==> src/rtl/mips_ins_loader.sv <==
// mips_ins_loader: program loader for SingleCycleClockMIPS.
// Receives a byte stream over valid/ready and packs each group of four
// bytes, most-significant byte first, into one 32-bit word. Each word is
// written to instruction memory with a one-cycle WE pulse at W_Addr. The
// CPU is held in reset until the whole program has been written.
//
// Optional feature: define LOADER_CHECKSUM_EN to expect one extra word
// after the program. It must equal the mod-2^32 sum of the program words,
// otherwise the loader parks in ERR with err=1 and the CPU still in reset.
//
// Ports:
//   CLK, RST     clock; synchronous active-high reset
//   start        begin a load session (honoured in IDLE, RUN, ERR)
//   num_words    program length in words, latched on an accepted start
//   in_valid     byte available on in_data
//   in_data      program byte
//   in_ready     loader accepts a byte this cycle
//   W_Ins        instruction word, stable while WE=1
//   W_Addr       word address of W_Ins
//   WE           one-cycle instruction-memory write strobe per word
//   CPU_RST      reset to the CPU, high while loading
//   busy         high while receiving/writing
//   done         high once the program is loaded and the CPU runs
//   err          checksum failure (always 0 without LOADER_CHECKSUM_EN)
module mips_ins_loader #(
  parameter int unsigned AW = 8
) (
  input  logic          CLK,
  input  logic          RST,
  input  logic          start,
  input  logic [AW-1:0] num_words,
  input  logic          in_valid,
  input  logic [7:0]    in_data,
  output logic          in_ready,
  output logic [31:0]   W_Ins,
  output logic [AW-1:0] W_Addr,
  output logic          WE,
  output logic          CPU_RST,
  output logic          busy,
  output logic          done,
  output logic          err
);

  localparam int unsigned WORD_W = 32;
  localparam int unsigned BCNT_W = 2;

  typedef enum logic [2:0] {
    IDLE  = 3'd0,
    RECV  = 3'd1,
    WRITE = 3'd2,
    RUN   = 3'd3,
    ERR   = 3'd4
  } state_t;

  state_t            state;
  logic [AW-1:0]     count;
  logic [BCNT_W-1:0] byte_cnt;

  logic              accept_c;
  logic              last_c;
  logic              nonzero_c;
  logic [WORD_W-1:0] word_next_c;

  // Byte handshake, shifted word, last-address and empty-program detection.
  assign accept_c    = in_valid && in_ready;
  assign word_next_c = {W_Ins[23:0], in_data};
  assign last_c      = (W_Addr == AW'(count - AW'(1)));
  assign nonzero_c   = (num_words != '0);

`ifdef LOADER_CHECKSUM_EN
  logic [WORD_W-1:0] sum;
  logic              chk_phase;
`else
  assign err = 1'b0;
`endif

  // Loader FSM; W_Ins doubles as the byte shift register.
  always_ff @(posedge CLK) begin
    if (RST) begin
      state    <= IDLE;
      count    <= '0;
      byte_cnt <= '0;
      W_Ins    <= '0;
      W_Addr   <= '0;
      WE       <= 1'b0;
      in_ready <= 1'b0;
      CPU_RST  <= 1'b1;
      busy     <= 1'b0;
      done     <= 1'b0;
`ifdef LOADER_CHECKSUM_EN
      err       <= 1'b0;
      sum       <= '0;
      chk_phase <= 1'b0;
`endif
    end else begin
      case (state)
        IDLE, RUN, ERR: begin
          if (start) begin
            count    <= num_words;
            W_Addr   <= '0;
            byte_cnt <= '0;
            // An empty program goes straight to RUN and lets the CPU go.
            state    <= nonzero_c ? RECV : RUN;
            in_ready <= nonzero_c;
            busy     <= nonzero_c;
            CPU_RST  <= nonzero_c;
            done     <= !nonzero_c;
`ifdef LOADER_CHECKSUM_EN
            err       <= 1'b0;
            sum       <= '0;
            chk_phase <= 1'b0;
`endif
          end
        end

        RECV: begin
          if (accept_c) begin
            W_Ins    <= word_next_c;
            byte_cnt <= BCNT_W'(byte_cnt + BCNT_W'(1));
            if (byte_cnt == BCNT_W'(3)) begin
              byte_cnt <= '0;
              in_ready <= 1'b0;
`ifdef LOADER_CHECKSUM_EN
              if (chk_phase) begin
                // Checksum word: decide, never written to memory.
                busy <= 1'b0;
                if (word_next_c == sum) begin
                  state   <= RUN;
                  CPU_RST <= 1'b0;
                  done    <= 1'b1;
                end else begin
                  state <= ERR;
                  err   <= 1'b1;
                end
              end else begin
                state <= WRITE;
                WE    <= 1'b1;
              end
`else
              state <= WRITE;
              WE    <= 1'b1;
`endif
            end
          end
        end

        WRITE: begin
          WE <= 1'b0;
`ifdef LOADER_CHECKSUM_EN
          sum <= sum + W_Ins;
`endif
          if (last_c) begin
`ifdef LOADER_CHECKSUM_EN
            // Collect the checksum word at an unchanged address.
            chk_phase <= 1'b1;
            state     <= RECV;
            in_ready  <= 1'b1;
`else
            state   <= RUN;
            CPU_RST <= 1'b0;
            done    <= 1'b1;
            busy    <= 1'b0;
`endif
          end else begin
            W_Addr   <= AW'(W_Addr + AW'(1));
            state    <= RECV;
            in_ready <= 1'b1;
          end
        end

        default: state <= IDLE;
      endcase
    end
  end

endmodule

==> config.mk <==
export PLATFORM = asap7
export DESIGN_NAME = mips_ins_loader
export DESIGN_NICKNAME = d
export VERILOG_FILES = /design/src/rtl/mips_ins_loader.sv
export SDC_FILE = /design/constraint.sdc
export NUM_CORES = 1
export LEC_CHECK = 0
export ABC_AREA = 1
export BUFFER_PORTS_ARGS = -buffer_cell BUFx2_ASAP7_75t_R
export CORE_ASPECT_RATIO = 2
export CORE_MARGIN = 1.2
export CORE_UTILIZATION = 47
export CORNER = TC
export DETAILED_ROUTE_END_ITERATION = 16
export GPL_TIMING_DRIVEN = 1
export PLACE_DENSITY = 0.74
export RECOVER_POWER = 100
export REMOVE_ABC_BUFFERS = 1
export SYNTH_ARGS = -nofsm -noshare
export SYNTH_HDL_FRONTEND = slang
export SYNTH_SLANG_ARGS = --single-unit
==> constraint.sdc <==
# times in ps, capacitances in fF
create_clock -name CLK -period 330 [get_ports CLK]
set_input_delay 99 -clock CLK [delete_from_list [all_inputs] [get_ports CLK]]
set_output_delay 99 -clock CLK [all_outputs]
set_load 2 [all_outputs]
==> results.ini, run 1 <==
[sta]
hold_slack_ps = 52.9
finClkSkew_ps = 3.54
fin_crit_ps = 318
rsz0062_at_grt = false
slew_headroom = 0.650
setup_tns_ps = 0
setup_violations = 0
final_max_slew_viol_count = 0
timing.fmax_mhz = 3150
hold_viol = 0
worstMarginPinSlew_ps = 112
period_share = 0.963

[clock_network]
cts_tree = built
cts_made_buffers = 9
clk_latency_ps = 61
numClockSinks = 57
clock_path_buffers = 2
cts_max_level = 3
clkTransAtPathRegs_ps = 21
cts_root_buf = BUFx4

[placement]
post_dp_cell_area_sq_um = 52.7
routabilityCongestion = 0.561
port_buffers = 64
dp.cells = 531
dp_hpwl_microns = 680

[finish]
multiInputGateArea_sq_um = 24.0
layout-area-overhead-vs-synth_pct = 21.7
nets = 467
diodes = 0
seqCellArea_sq_um = 16.6
drive_above_1_share = 0.463
final_cells = 551
design_area_sq_um = 55.2
num-fill-cells = 511

[yosys]
synthFlopType = DFFHQNx1
yosysWarnings = 1
syn_inst = 371
synth_seq_cells = 57
synthesis.area_sq_um = 45.4
synth_top_area_frac = 0.366
ys_types = 27
yosysTopAreaCell = DFFHQNx1
synth-async-reset-ratio = 0
synth.yosys.seq_area_share = 0.366
yosys-top-cells-area = DFFHQNx1 (37%), OA21x2 (18%), INVx1 (6.6%)
synth_area_per_cell_sq_um = 0.122

[drt]
drtAntennaViolNets = 0
wl_m4_microns = 59
wl_m3_microns = 475
wl_microns = 859
drt_iter0_drc = 17
avgRoutedWirePerCell_microns = 1.56
wl_m2_microns = 287
dr.pass1.iters = 3
drc_errors = 0
viasPerCell = 5.73
num_vias = 3155

[floorplan]
rows = 50
die_w_microns = 9.35
die_y_microns = 16.3
start_util = 0.490
io_pins = 66
coreArea_sq_um = 92.6
die_area_sq_um = 152

[worst_setup_path]
slowest_delay_ps = 74
startpoint_type = flop
cp_slowest_cell = DFFHQNx1
end_kind = flop
path_class = flop to flop
critical_path_buf_inv_count = 4
cpMostUsedCell = NAND2x2
cp_data_required_time_ps = 378
cp_max_fo = 9
cpLargestDelayFamily = simple AND/OR/NAND/NOR gates
path_cells = BUFx6f > NAND2x2 > NOR2x2 > NAND2x2 > INVx1 > OAI21x1 > NAND2x2 > INVx1 > NOR2x2 > AOI21x1 > BUFx6f > NOR2x1 > NOR2x1
critPathArrivalTime_ps = 366

[grt]
first_global_vias = 3166
grt_usage = 0.0733
overflow = 0
grt_max_degree = 36
grt_first_pass_wirelength_microns = 1440

[status]
outcome = complete, no violations

[pwr]
ir_drop_uv = 3230
p_total_w = 0.000618
leakage_nw = 51.8
power_density_mw_per_mm2 = 11200

[job]
cap_violations = 0

[min_path]
hp-class = flop to flop

## worst register-to-register path, stage delays in order (launching register included)
cell	delay, ps
DFFHQNx1	74
BUFx6f	33
NAND2x2	14
NOR2x2	18
NAND2x2	18
INVx1	12
OAI21x1	18
NAND2x2	15
INVx1	18
NOR2x2	16
AOI21x1	15
BUFx6f	26
NOR2x1	15
NOR2x1	14
## flip-flops by register name, indices dropped and copies added, names as in the netlist
signal	count
CPU_RST	1
WE	1
W_Addr	8
W_Ins	32
busy	1
byte_cnt	2
count	8
done	1
in_ready	1
state	2
## through the flow
stage          utilization  worst slack (ps)
3_3_place_gp         0.569              10.8
2_1_floorplan            -             -48.7
4_1_cts              0.591              9.33
5_1_grt              0.597              2.55
6_report             0.597              12.3
3_5_place_dp         0.569              7.27
## worst paths after layout
| path | start | endpoint | slack (ps) | cells after the start |
|---|---|---|---|---|
| hold reg to reg | done | done | 53 | 1 |
| hold / removal | done | done | 53 | 1 |
| setup / recovery | count[1] | W_Addr[5] | 12 | 13 |
| setup reg to reg | count[1] | W_Addr[5] | 12 | 13 |
## timing repair
| action | CTS | global route |
|---|---|---|
| hold buffers | 0 | 0 |
| resized for setup | 0 | 1 |
| setup buffers | 0 | 5 |
| endpoints found under the setup margin | 0 | 8 |
## Yosys cell counts, types with 5 or more instances
| master | count |
|---|---|
| OA21x2 | 81 |
| AOI21x1 | 13 |
| INVx1 | 69 |
| XOR2x2 | 8 |
| AND2x2 | 7 |
| NAND2x1 | 29 |
| BUFx2 | 13 |
| DFFHQNx1 | 57 |
| NOR2x1 | 32 |
| AO21x1 | 5 |
| NAND3x1 | 6 |
| OAI21x1 | 18 |
## layout by cell type, fill, tap and decap left out, types with 4 or more instances in the layout
cell,n
AND2x2,7
AND3x1,4
AO21x1,5
AOI21x1,13
BUFx2,67
BUFx3,10
BUFx4,9
BUFx6f,5
DFFHQNx1,56
INVx1,69
NAND2x1,29
NAND2x2,4
NAND3x1,6
NOR2x1,32
NOR2x2,4
OA211x2,4
OA21x2,81
OAI21x1,18
OR4x1,4
XOR2x2,8
## logic make-up after synthesis
kind of cell | count (synthesis) | share of synthesized area
compound gates | 122 | 0.286
xor+xnor | 9 | 0.0318
buf+inv | 87 | 0.103
flops | 57 | 0.366
other cells | 1 | 0.000964
simple gates | 95 | 0.212
## per-layer routing
metal  GRT usage  share of wire
M5        0.0273          0.043
M2         0.127           0.33
M7             0              0
M3         0.166           0.55
M6             0              0
M4        0.0338          0.069
## layout make-up
cell class,instances,area share
multi-input combinational,226,0.435
sequential,57,0.301
timing repair buffer,82,0.117
inverter,70,0.0557
tap,100,0.0528
clock buffer,13,0.0340
clock inverter,2,0.00317
tie,1,0.000792
## report_power, final
group / switching [W] / leakage, nW / total [W] / internal [W]
clock: 0.0000781 / 2.75 / 0.000191 / 0.000113
sequential: 0.0000123 / 12.7 / 0.000239 / 0.000227
combinational: 0.000105 / 36.4 / 0.000188 / 0.0000830
total: 0.000195 / 51.8 / 0.000618 / 0.000423
No activity file was read; power rests on OpenSTA's default activity.
==> run 2: changes to the inputs <==
--- a/config.mk
+++ b/config.mk
@@ -11,3 +11,3 @@
 export CORE_MARGIN = 1.2
-export CORE_UTILIZATION = 47
+export CORE_UTILIZATION = 50
 export CORNER = TC
@@ -15,3 +15,3 @@
 export GPL_TIMING_DRIVEN = 1
-export PLACE_DENSITY = 0.74
+export PLACE_DENSITY = 0.77
 export RECOVER_POWER = 100
==> constraint.sdc (replaced) <==
# times in ps, capacitances in fF
create_clock -name CLK -period 330 [get_ports CLK]
set_input_delay 16.5 -clock CLK [delete_from_list [all_inputs] [get_ports CLK]]
set_output_delay 16.5 -clock CLK [all_outputs]
set_load 2 [all_outputs]
==> run 2 against run 1 <==
Against the previous run:
- clock skew about the same
- routed wire length increased by 4.2%
- final area increased by 3.2%
- sequential power about the same
- first-iteration DRC count increased by 18%
- fmax about the same
- clock power increased by 5%
- die area decreased by 4.8%
- critical path type unchanged
- critical endpoint unchanged
- largest cell class unchanged
- highest routed layer unchanged
==> results.ini, run 2 (synthesized netlist as in run 1, its figures left out) <==
[floorplan]
start_util = 0.517  ; was 0.490
io_pins = 66  ; unchanged
coreArea_sq_um = 87.9  ; was 92.6 sq um
rows = 49  ; was 50
die_w_microns = 9.14  ; was 9.35 microns
die_area_sq_um = 145  ; was 152 sq um
die_y_microns = 15.9  ; was 16.3 microns

[clock_network]
cts_max_level = 3  ; unchanged
numClockSinks = 57  ; unchanged
clkTransAtPathRegs_ps = 20  ; was 21 ps
cts_tree = built  ; unchanged
clk_latency_ps = 60  ; was 61 ps
cts_made_buffers = 9  ; unchanged
cts_root_buf = BUFx4  ; unchanged
clock_path_buffers = 2  ; unchanged

[pwr]
ir_drop_uv = 3550  ; was 3230 uV
seqPwrFrac = 0.379  ; was 0.387
switching_share = 0.312  ; was 0.316
combPwrFrac = 0.302  ; was 0.304
p_switching_w = 0.000196  ; was 0.000195 W
leakage_nw = 53.2  ; was 51.8 nW
p_total_w = 0.000629  ; was 0.000618 W
power_density_mw_per_mm2 = 11000  ; was 11200 mW/mm^2
cellInternalPower_w = 0.000433  ; was 0.000423 W
power.share.clock = 0.319  ; was 0.309

[worst_setup_path]
r2r_setup_slack_ps = 13  ; was 12 ps
end_kind = flop  ; unchanged
reg2reg_to = W_Addr[5]  ; unchanged
cp_max_fo = 9  ; unchanged
path_class = flop to flop  ; unchanged
critPathArrivalTime_ps = 365  ; was 366 ps
r2r_cells = 11  ; was 13
regToRegStartpoint = count[0]  ; was count[1]
cp_data_required_time_ps = 378  ; about the same
startpoint_type = flop  ; unchanged

[drt]
wl_m2_microns = 289  ; was 287 microns
wl_m3_microns = 516  ; was 475 microns
dr.pass1.iters = 2  ; was 3
wl_m4_microns = 51  ; was 59 microns
drtAntennaViolNets = 0  ; unchanged
drt_iter0_drc = 20  ; was 17
viasPerCell = 5.70  ; was 5.73
num_vias = 3288  ; was 3155
wl_microns = 895  ; was 859 microns
avgRoutedWirePerCell_microns = 1.55  ; was 1.56 microns
drc_errors = 0  ; unchanged

[finish]
drive_above_1_share = 0.495  ; was 0.463
final_common_cell = BUFx2  ; was OA21x2
num-fill-cells = 492  ; was 511
layout_common_cells = BUFx2 (101), OA21x2 (81), INVx1 (69)  ; was OA21x2 (81), INVx1 (69), BUFx2 (67)
largest-register = W_Ins  ; unchanged
largest_reg_flops = 32  ; unchanged
layout-area-overhead-vs-synth_pct = 25.7  ; was 21.7%
largestRegisters = W_Ins: 32 flops, W_Addr: 8 flops, count: 8 flops  ; unchanged
nets = 494  ; was 467
fin_util = 0.649  ; was 0.597
multiInputGateArea_sq_um = 24.0  ; unchanged
seqCellArea_sq_um = 16.6  ; unchanged
diodes = 0  ; unchanged

[placement]
dp_hpwl_microns = 692  ; was 680 microns
routabilityCongestion = 0.533  ; was 0.561
port_buffers = 64  ; unchanged
preCtsSetupSlack_ps = 5.94  ; was 7.27 ps

[sta]
hold_viol = 0  ; unchanged
worstMarginPinSlew_ps = 181  ; was 112 ps
timing.fmax_mhz = 3150  ; about the same
rsz0062_at_grt = false  ; unchanged
setup_ws_ps = 12.6  ; was 12.3 ps
fin_crit_ps = 317  ; was 318 ps
hold_slack_ps = 4.93  ; was 52.9 ps
finClkSkew_ps = 3.50  ; was 3.54 ps
setup_violations = 0  ; unchanged
period_share = 0.962  ; was 0.963
final_max_slew_viol_count = 0  ; unchanged
slew_headroom = 0.433  ; was 0.650
setup_tns_ps = 0  ; unchanged

[grt]
grt_first_pass_wirelength_microns = 1500  ; was 1440 microns
grt_usage = 0.0792  ; was 0.0733
overflow = 0  ; unchanged
first_global_vias = 3444  ; was 3166
grt_max_degree = 49  ; was 36

[min_path]
hold_path_depth = 3  ; was 1
worstHoldEndpoint = count[1]  ; was done
hp-class = primary input to flop  ; was flop to flop
hold_start = num_words[1]  ; was done

[job]
cap_violations = 0  ; unchanged

[status]
outcome = complete, no violations  ; unchanged

==> run 2: cell types whose count changed in the layout (fill, tap and decap cells not counted) <==
cell	change
BUFx2	+34
BUFx3	-4
BUFx4f	+2
BUFx6f	-3
INVx3	-1
==> run 2: worst max-delay path by stage <==
| stage | start | to | slack [ps] | cells after the start |
|---|---|---|---|---|
| after detailed placement | count[0] | W_Addr[1] | 6 | 7 |
| after global placement | count[0] | W_Addr[2] | 10 | 7 |
| after floorplan | in_ready | byte_cnt[0] | -25 | 7 |
| final | count[0] | W_Addr[5] | 13 | 11 |
| after CTS | count[0] | W_Addr[1] | 7 | 7 |
| after global routing | count[0] | W_Addr[5] | 4 | 11 |
==> run 2: routing by layer <==
layer | vias to the layer above | GRT usage | share of wire
M7 | - | 0 | 0
M6 | 0 | 0 | 0
M5 | 0 | 0.0265 | 0.041
M4 | 41 | 0.0274 | 0.057
M3 | 126 | 0.195 | 0.58
M2 | 1739 | 0.130 | 0.32
M1 | 1382 | - | -
==> run 2: through the flow <==
step	cell area, sq um	cells
finish	57.0	577
global route	57.0	577
CTS	57.0	576
detailed placement	52.4	528
global placement	52.4	528
floorplan	43.8	354
==> run 2: area by class of cell <==
type                    count  area share
well taps                  98      0.0501
multi-input cells         226       0.421
repair buffers            109       0.143
clock inverters             1     0.00179
inverters                  70      0.0539
flip-flops and latches     57       0.292
tie cells                   1    0.000767
clock buffers              15      0.0371
==> run 2: power by group through the flow <==
stage | sequential (W) | combinational [W] | clock (W)
after detailed placement | 0.000247 | 0.000183 | 0
after floorplan | 0.000248 | 0.000145 | 0
after CTS | 0.000239 | 0.000190 | 0.000202
after global placement | 0.000247 | 0.000181 | 0
after global routing | 0.000239 | 0.000200 | 0.000208
final | 0.000238 | 0.000190 | 0.000201
==> run 2: repair_timing <==
item,CTS,global route
setup buffers,0,1
hold buffers,32,0
endpoints found under the hold margin,22,0
setup endpoints to repair,0,4
gates resized for setup,0,1
==> run 2: worst max-delay path, cell delays in order (launching register included) <==
cell and delay (ps):
DFFHQNx2 80, NAND3x2 44, BUFx6f 28, NAND3x1 11
NAND2x1 15, NOR2x1 18, NAND2x1 21, NOR2x2 15
AOI21x1 15, BUFx6f 25, NOR2x1 14, NOR2x1 13
==> run 3: changes to the inputs <==
- GPL_ROUTABILITY_DRIVEN: default -> 0
- PLACE_DENSITY: 0.77 -> 0.74
==> run 3 against run 2 <==
Against the previous run:
- clock-buffer cell count fell by 4
- combinational power rose by 4%
- clock power fell by 9%
- sequential share of layout area fell by 0.24 points
- register-to-register slack barely moved
- largest cell class unchanged
==> results.ini, run 3 (synthesized netlist as in run 1, its figures left out) <==
[floorplan]
coreArea_sq_um = 87.9  ; unchanged
die_area_sq_um = 145  ; unchanged
die_w_microns = 9.14  ; unchanged
die_y_microns = 15.9  ; unchanged
start_util = 0.517  ; unchanged
io_pins = 66  ; unchanged
rows = 49  ; unchanged

[finish]
largest_reg_flops = 32  ; unchanged
largestRegisters = W_Ins: 32 flops, W_Addr: 8 flops, count: 8 flops  ; unchanged
nets = 501  ; was 494
layout_common_cells = BUFx2 (100), OA21x2 (81), INVx1 (69)  ; was BUFx2 (101), OA21x2 (81), INVx1 (69)
final_common_cell = BUFx2  ; unchanged
drive_above_1_share = 0.500  ; was 0.495
fin_util = 0.654  ; was 0.649
layout-area-overhead-vs-synth_pct = 26.6  ; was 25.7%
multiInputGateArea_sq_um = 24.0  ; unchanged
num-fill-cells = 469  ; was 492
seqCellArea_sq_um = 16.6  ; about the same
diodes = 0  ; unchanged
largest-register = W_Ins  ; unchanged

[sta]
fin_crit_ps = 318  ; was 317 ps
final_max_slew_viol_count = 0  ; unchanged
setup_ws_ps = 12.2  ; was 12.6 ps
worstMarginPinSlew_ps = 118  ; was 181 ps
period_share = 0.963  ; was 0.962
hold_viol = 0  ; unchanged
setup_violations = 0  ; unchanged
slew_headroom = 0.632  ; was 0.433
timing.fmax_mhz = 3150  ; about the same
setup_tns_ps = 0  ; unchanged
rsz0062_at_grt = false  ; unchanged
finClkSkew_ps = 3.65  ; was 3.50 ps

[drt]
avgRoutedWirePerCell_microns = 1.55  ; about the same
dr.pass1.iters = 2  ; unchanged
drc_errors = 0  ; unchanged
drt_iter0_drc = 24  ; was 20
wl_microns = 908  ; was 895 microns
viasPerCell = 5.74  ; was 5.70
wl_m3_microns = 507  ; was 516 microns
num_vias = 3350  ; was 3288
wl_m2_microns = 302  ; was 289 microns
drtAntennaViolNets = 0  ; unchanged
wl_m4_microns = 58  ; was 51 microns

[worst_setup_path]
crit_end = W_Addr[5]  ; unchanged
r2r_cells = 11  ; unchanged
cpMostUsedCell = NOR2x1  ; unchanged
cp_data_required_time_ps = 378  ; about the same
regToRegStartpoint = count[0]  ; unchanged
path_class = flop to flop  ; unchanged
critPathArrivalTime_ps = 366  ; was 365 ps
cp_max_fo = 9  ; unchanged
end_kind = flop  ; unchanged
reg2reg_to = W_Addr[5]  ; unchanged
cp_slowest_cell = DFFHQNx1  ; was DFFHQNx2
r2r_setup_slack_ps = 12  ; was 13 ps
crit_path_start = count[0]  ; unchanged
path_cells = NAND3x2 > BUFx6f > NAND3x1 > NAND2x1 > NOR2x1 > NAND2x1 > NOR2x2 > AOI21x1 > BUFx6f > NOR2x1 > NOR2x1  ; unchanged
slowest_delay_ps = 80  ; about the same
startpoint_type = flop  ; unchanged

[clock_network]
clock_path_buffers = 2  ; unchanged
cts_made_buffers = 9  ; unchanged
clk_latency_ps = 61  ; was 60 ps
cts_max_level = 3  ; unchanged
numClockSinks = 57  ; unchanged
cts_root_buf = BUFx4  ; unchanged
clkTransAtPathRegs_ps = 22  ; was 20 ps
cts_tree = built  ; unchanged

[pwr]
power_density_mw_per_mm2 = 10800  ; was 11000 mW/mm^2
seqPwrFrac = 0.386  ; was 0.379
leakage_nw = 53.6  ; was 53.2 nW
combPwrFrac = 0.320  ; was 0.302
cellInternalPower_w = 0.000415  ; was 0.000433 W
p_switching_w = 0.000204  ; was 0.000196 W
ir_drop_uv = 4070  ; was 3550 uV
p_total_w = 0.000620  ; was 0.000629 W
switching_share = 0.330  ; was 0.312
power.share.clock = 0.294  ; was 0.319

[placement]
dp_hpwl_microns = 685  ; was 692 microns
preCtsSetupSlack_ps = 3.14  ; was 5.94 ps
port_buffers = 64  ; unchanged

[grt]
first_global_vias = 3345  ; was 3444
grt_first_pass_wirelength_microns = 1470  ; was 1500 microns
m4_usage = 0.0296  ; was 0.0274
grt_usage = 0.0780  ; was 0.0792
grt.m2_usage = 0.128  ; was 0.130
m3_usage = 0.186  ; was 0.195
overflow = 0  ; unchanged
grt_max_degree = 34  ; was 49
globalRoute.busiestLayer = M3  ; unchanged

[status]
outcome = complete, no violations  ; unchanged

[min_path]
hp-class = primary input to flop  ; unchanged
hold_path_depth = 3  ; unchanged

[job]
cap_violations = 0  ; unchanged

run 3: metrics by stage:
| step | cell area [sq um] | hold slack, ps | cells |
|---|---|---|---|
| floorplan | 43.8 | 11.2 | 354 |
| global placement | 52.6 | 43.9 | 530 |
| detailed placement | 52.6 | 44.1 | 530 |
| CTS | 56.9 | 2.37 | 578 |
| global route | 57.5 | 0.812 | 584 |
| finish | 57.5 | 4.77 | 584 |
run 3: worst max-delay path: cells and delay by family, from the launching register on:
kind | cells | cell delay, ps
AOI/OAI and AO/OA | 1 | 15
buffers and inverters | 2 | 53
DFF | 1 | 80
and+or+nand+nor | 8 | 152
run 3: power groups by stage:
stage          clock network [W]  registers (W)  logic, W
2_1_floorplan                  0       0.000248  0.000145
3_3_place_gp                   0       0.000248  0.000182
3_5_place_dp                   0       0.000248  0.000184
4_1_cts                 0.000183       0.000239  0.000191
5_1_grt                 0.000190       0.000240  0.000207
6_report                0.000182       0.000239  0.000198
run 3: timing repair:
| item | 4_1_cts | 5_1_grt |
|---|---|---|
| endpoints found under the hold margin | 22 | 0 |
| setup buffers | 0 | 6 |
| hold buffers | 32 | 0 |
| gates resized for setup | 0 | 0 |
| setup endpoints to repair | 0 | 8 |
run 3: how the worst min path moves through the flow:
stage	from	end	slack, ps
2_1_floorplan	RST	W_Addr[6]	11
3_3_place_gp	in_data[2]	W_Ins[2]	44
3_5_place_dp	in_data[0]	W_Ins[0]	44
4_1_cts	num_words[1]	count[1]	2
5_1_grt	num_words[1]	count[1]	0.8
6_report	num_words[1]	count[1]	5
run 3: metal layers:
| layer | part of all wire | up-vias |
|---|---|---|
| M7 | 0 | - |
| M6 | 0 | 0 |
| M5 | 0.044 | 0 |
| M4 | 0.064 | 47 |
| M3 | 0.56 | 138 |
| M2 | 0.33 | 1769 |
| M1 | - | 1396 |
run 3: cell type report:
class / instances / share of cell area
timing repair buffer: 116 / 0.154
inverter: 70 / 0.0535
clock inverter: 5 / 0.00710
tie: 1 / 0.000761
tap: 98 / 0.0497
multi-input combinational: 226 / 0.418
sequential: 57 / 0.289
clock buffer: 11 / 0.0272
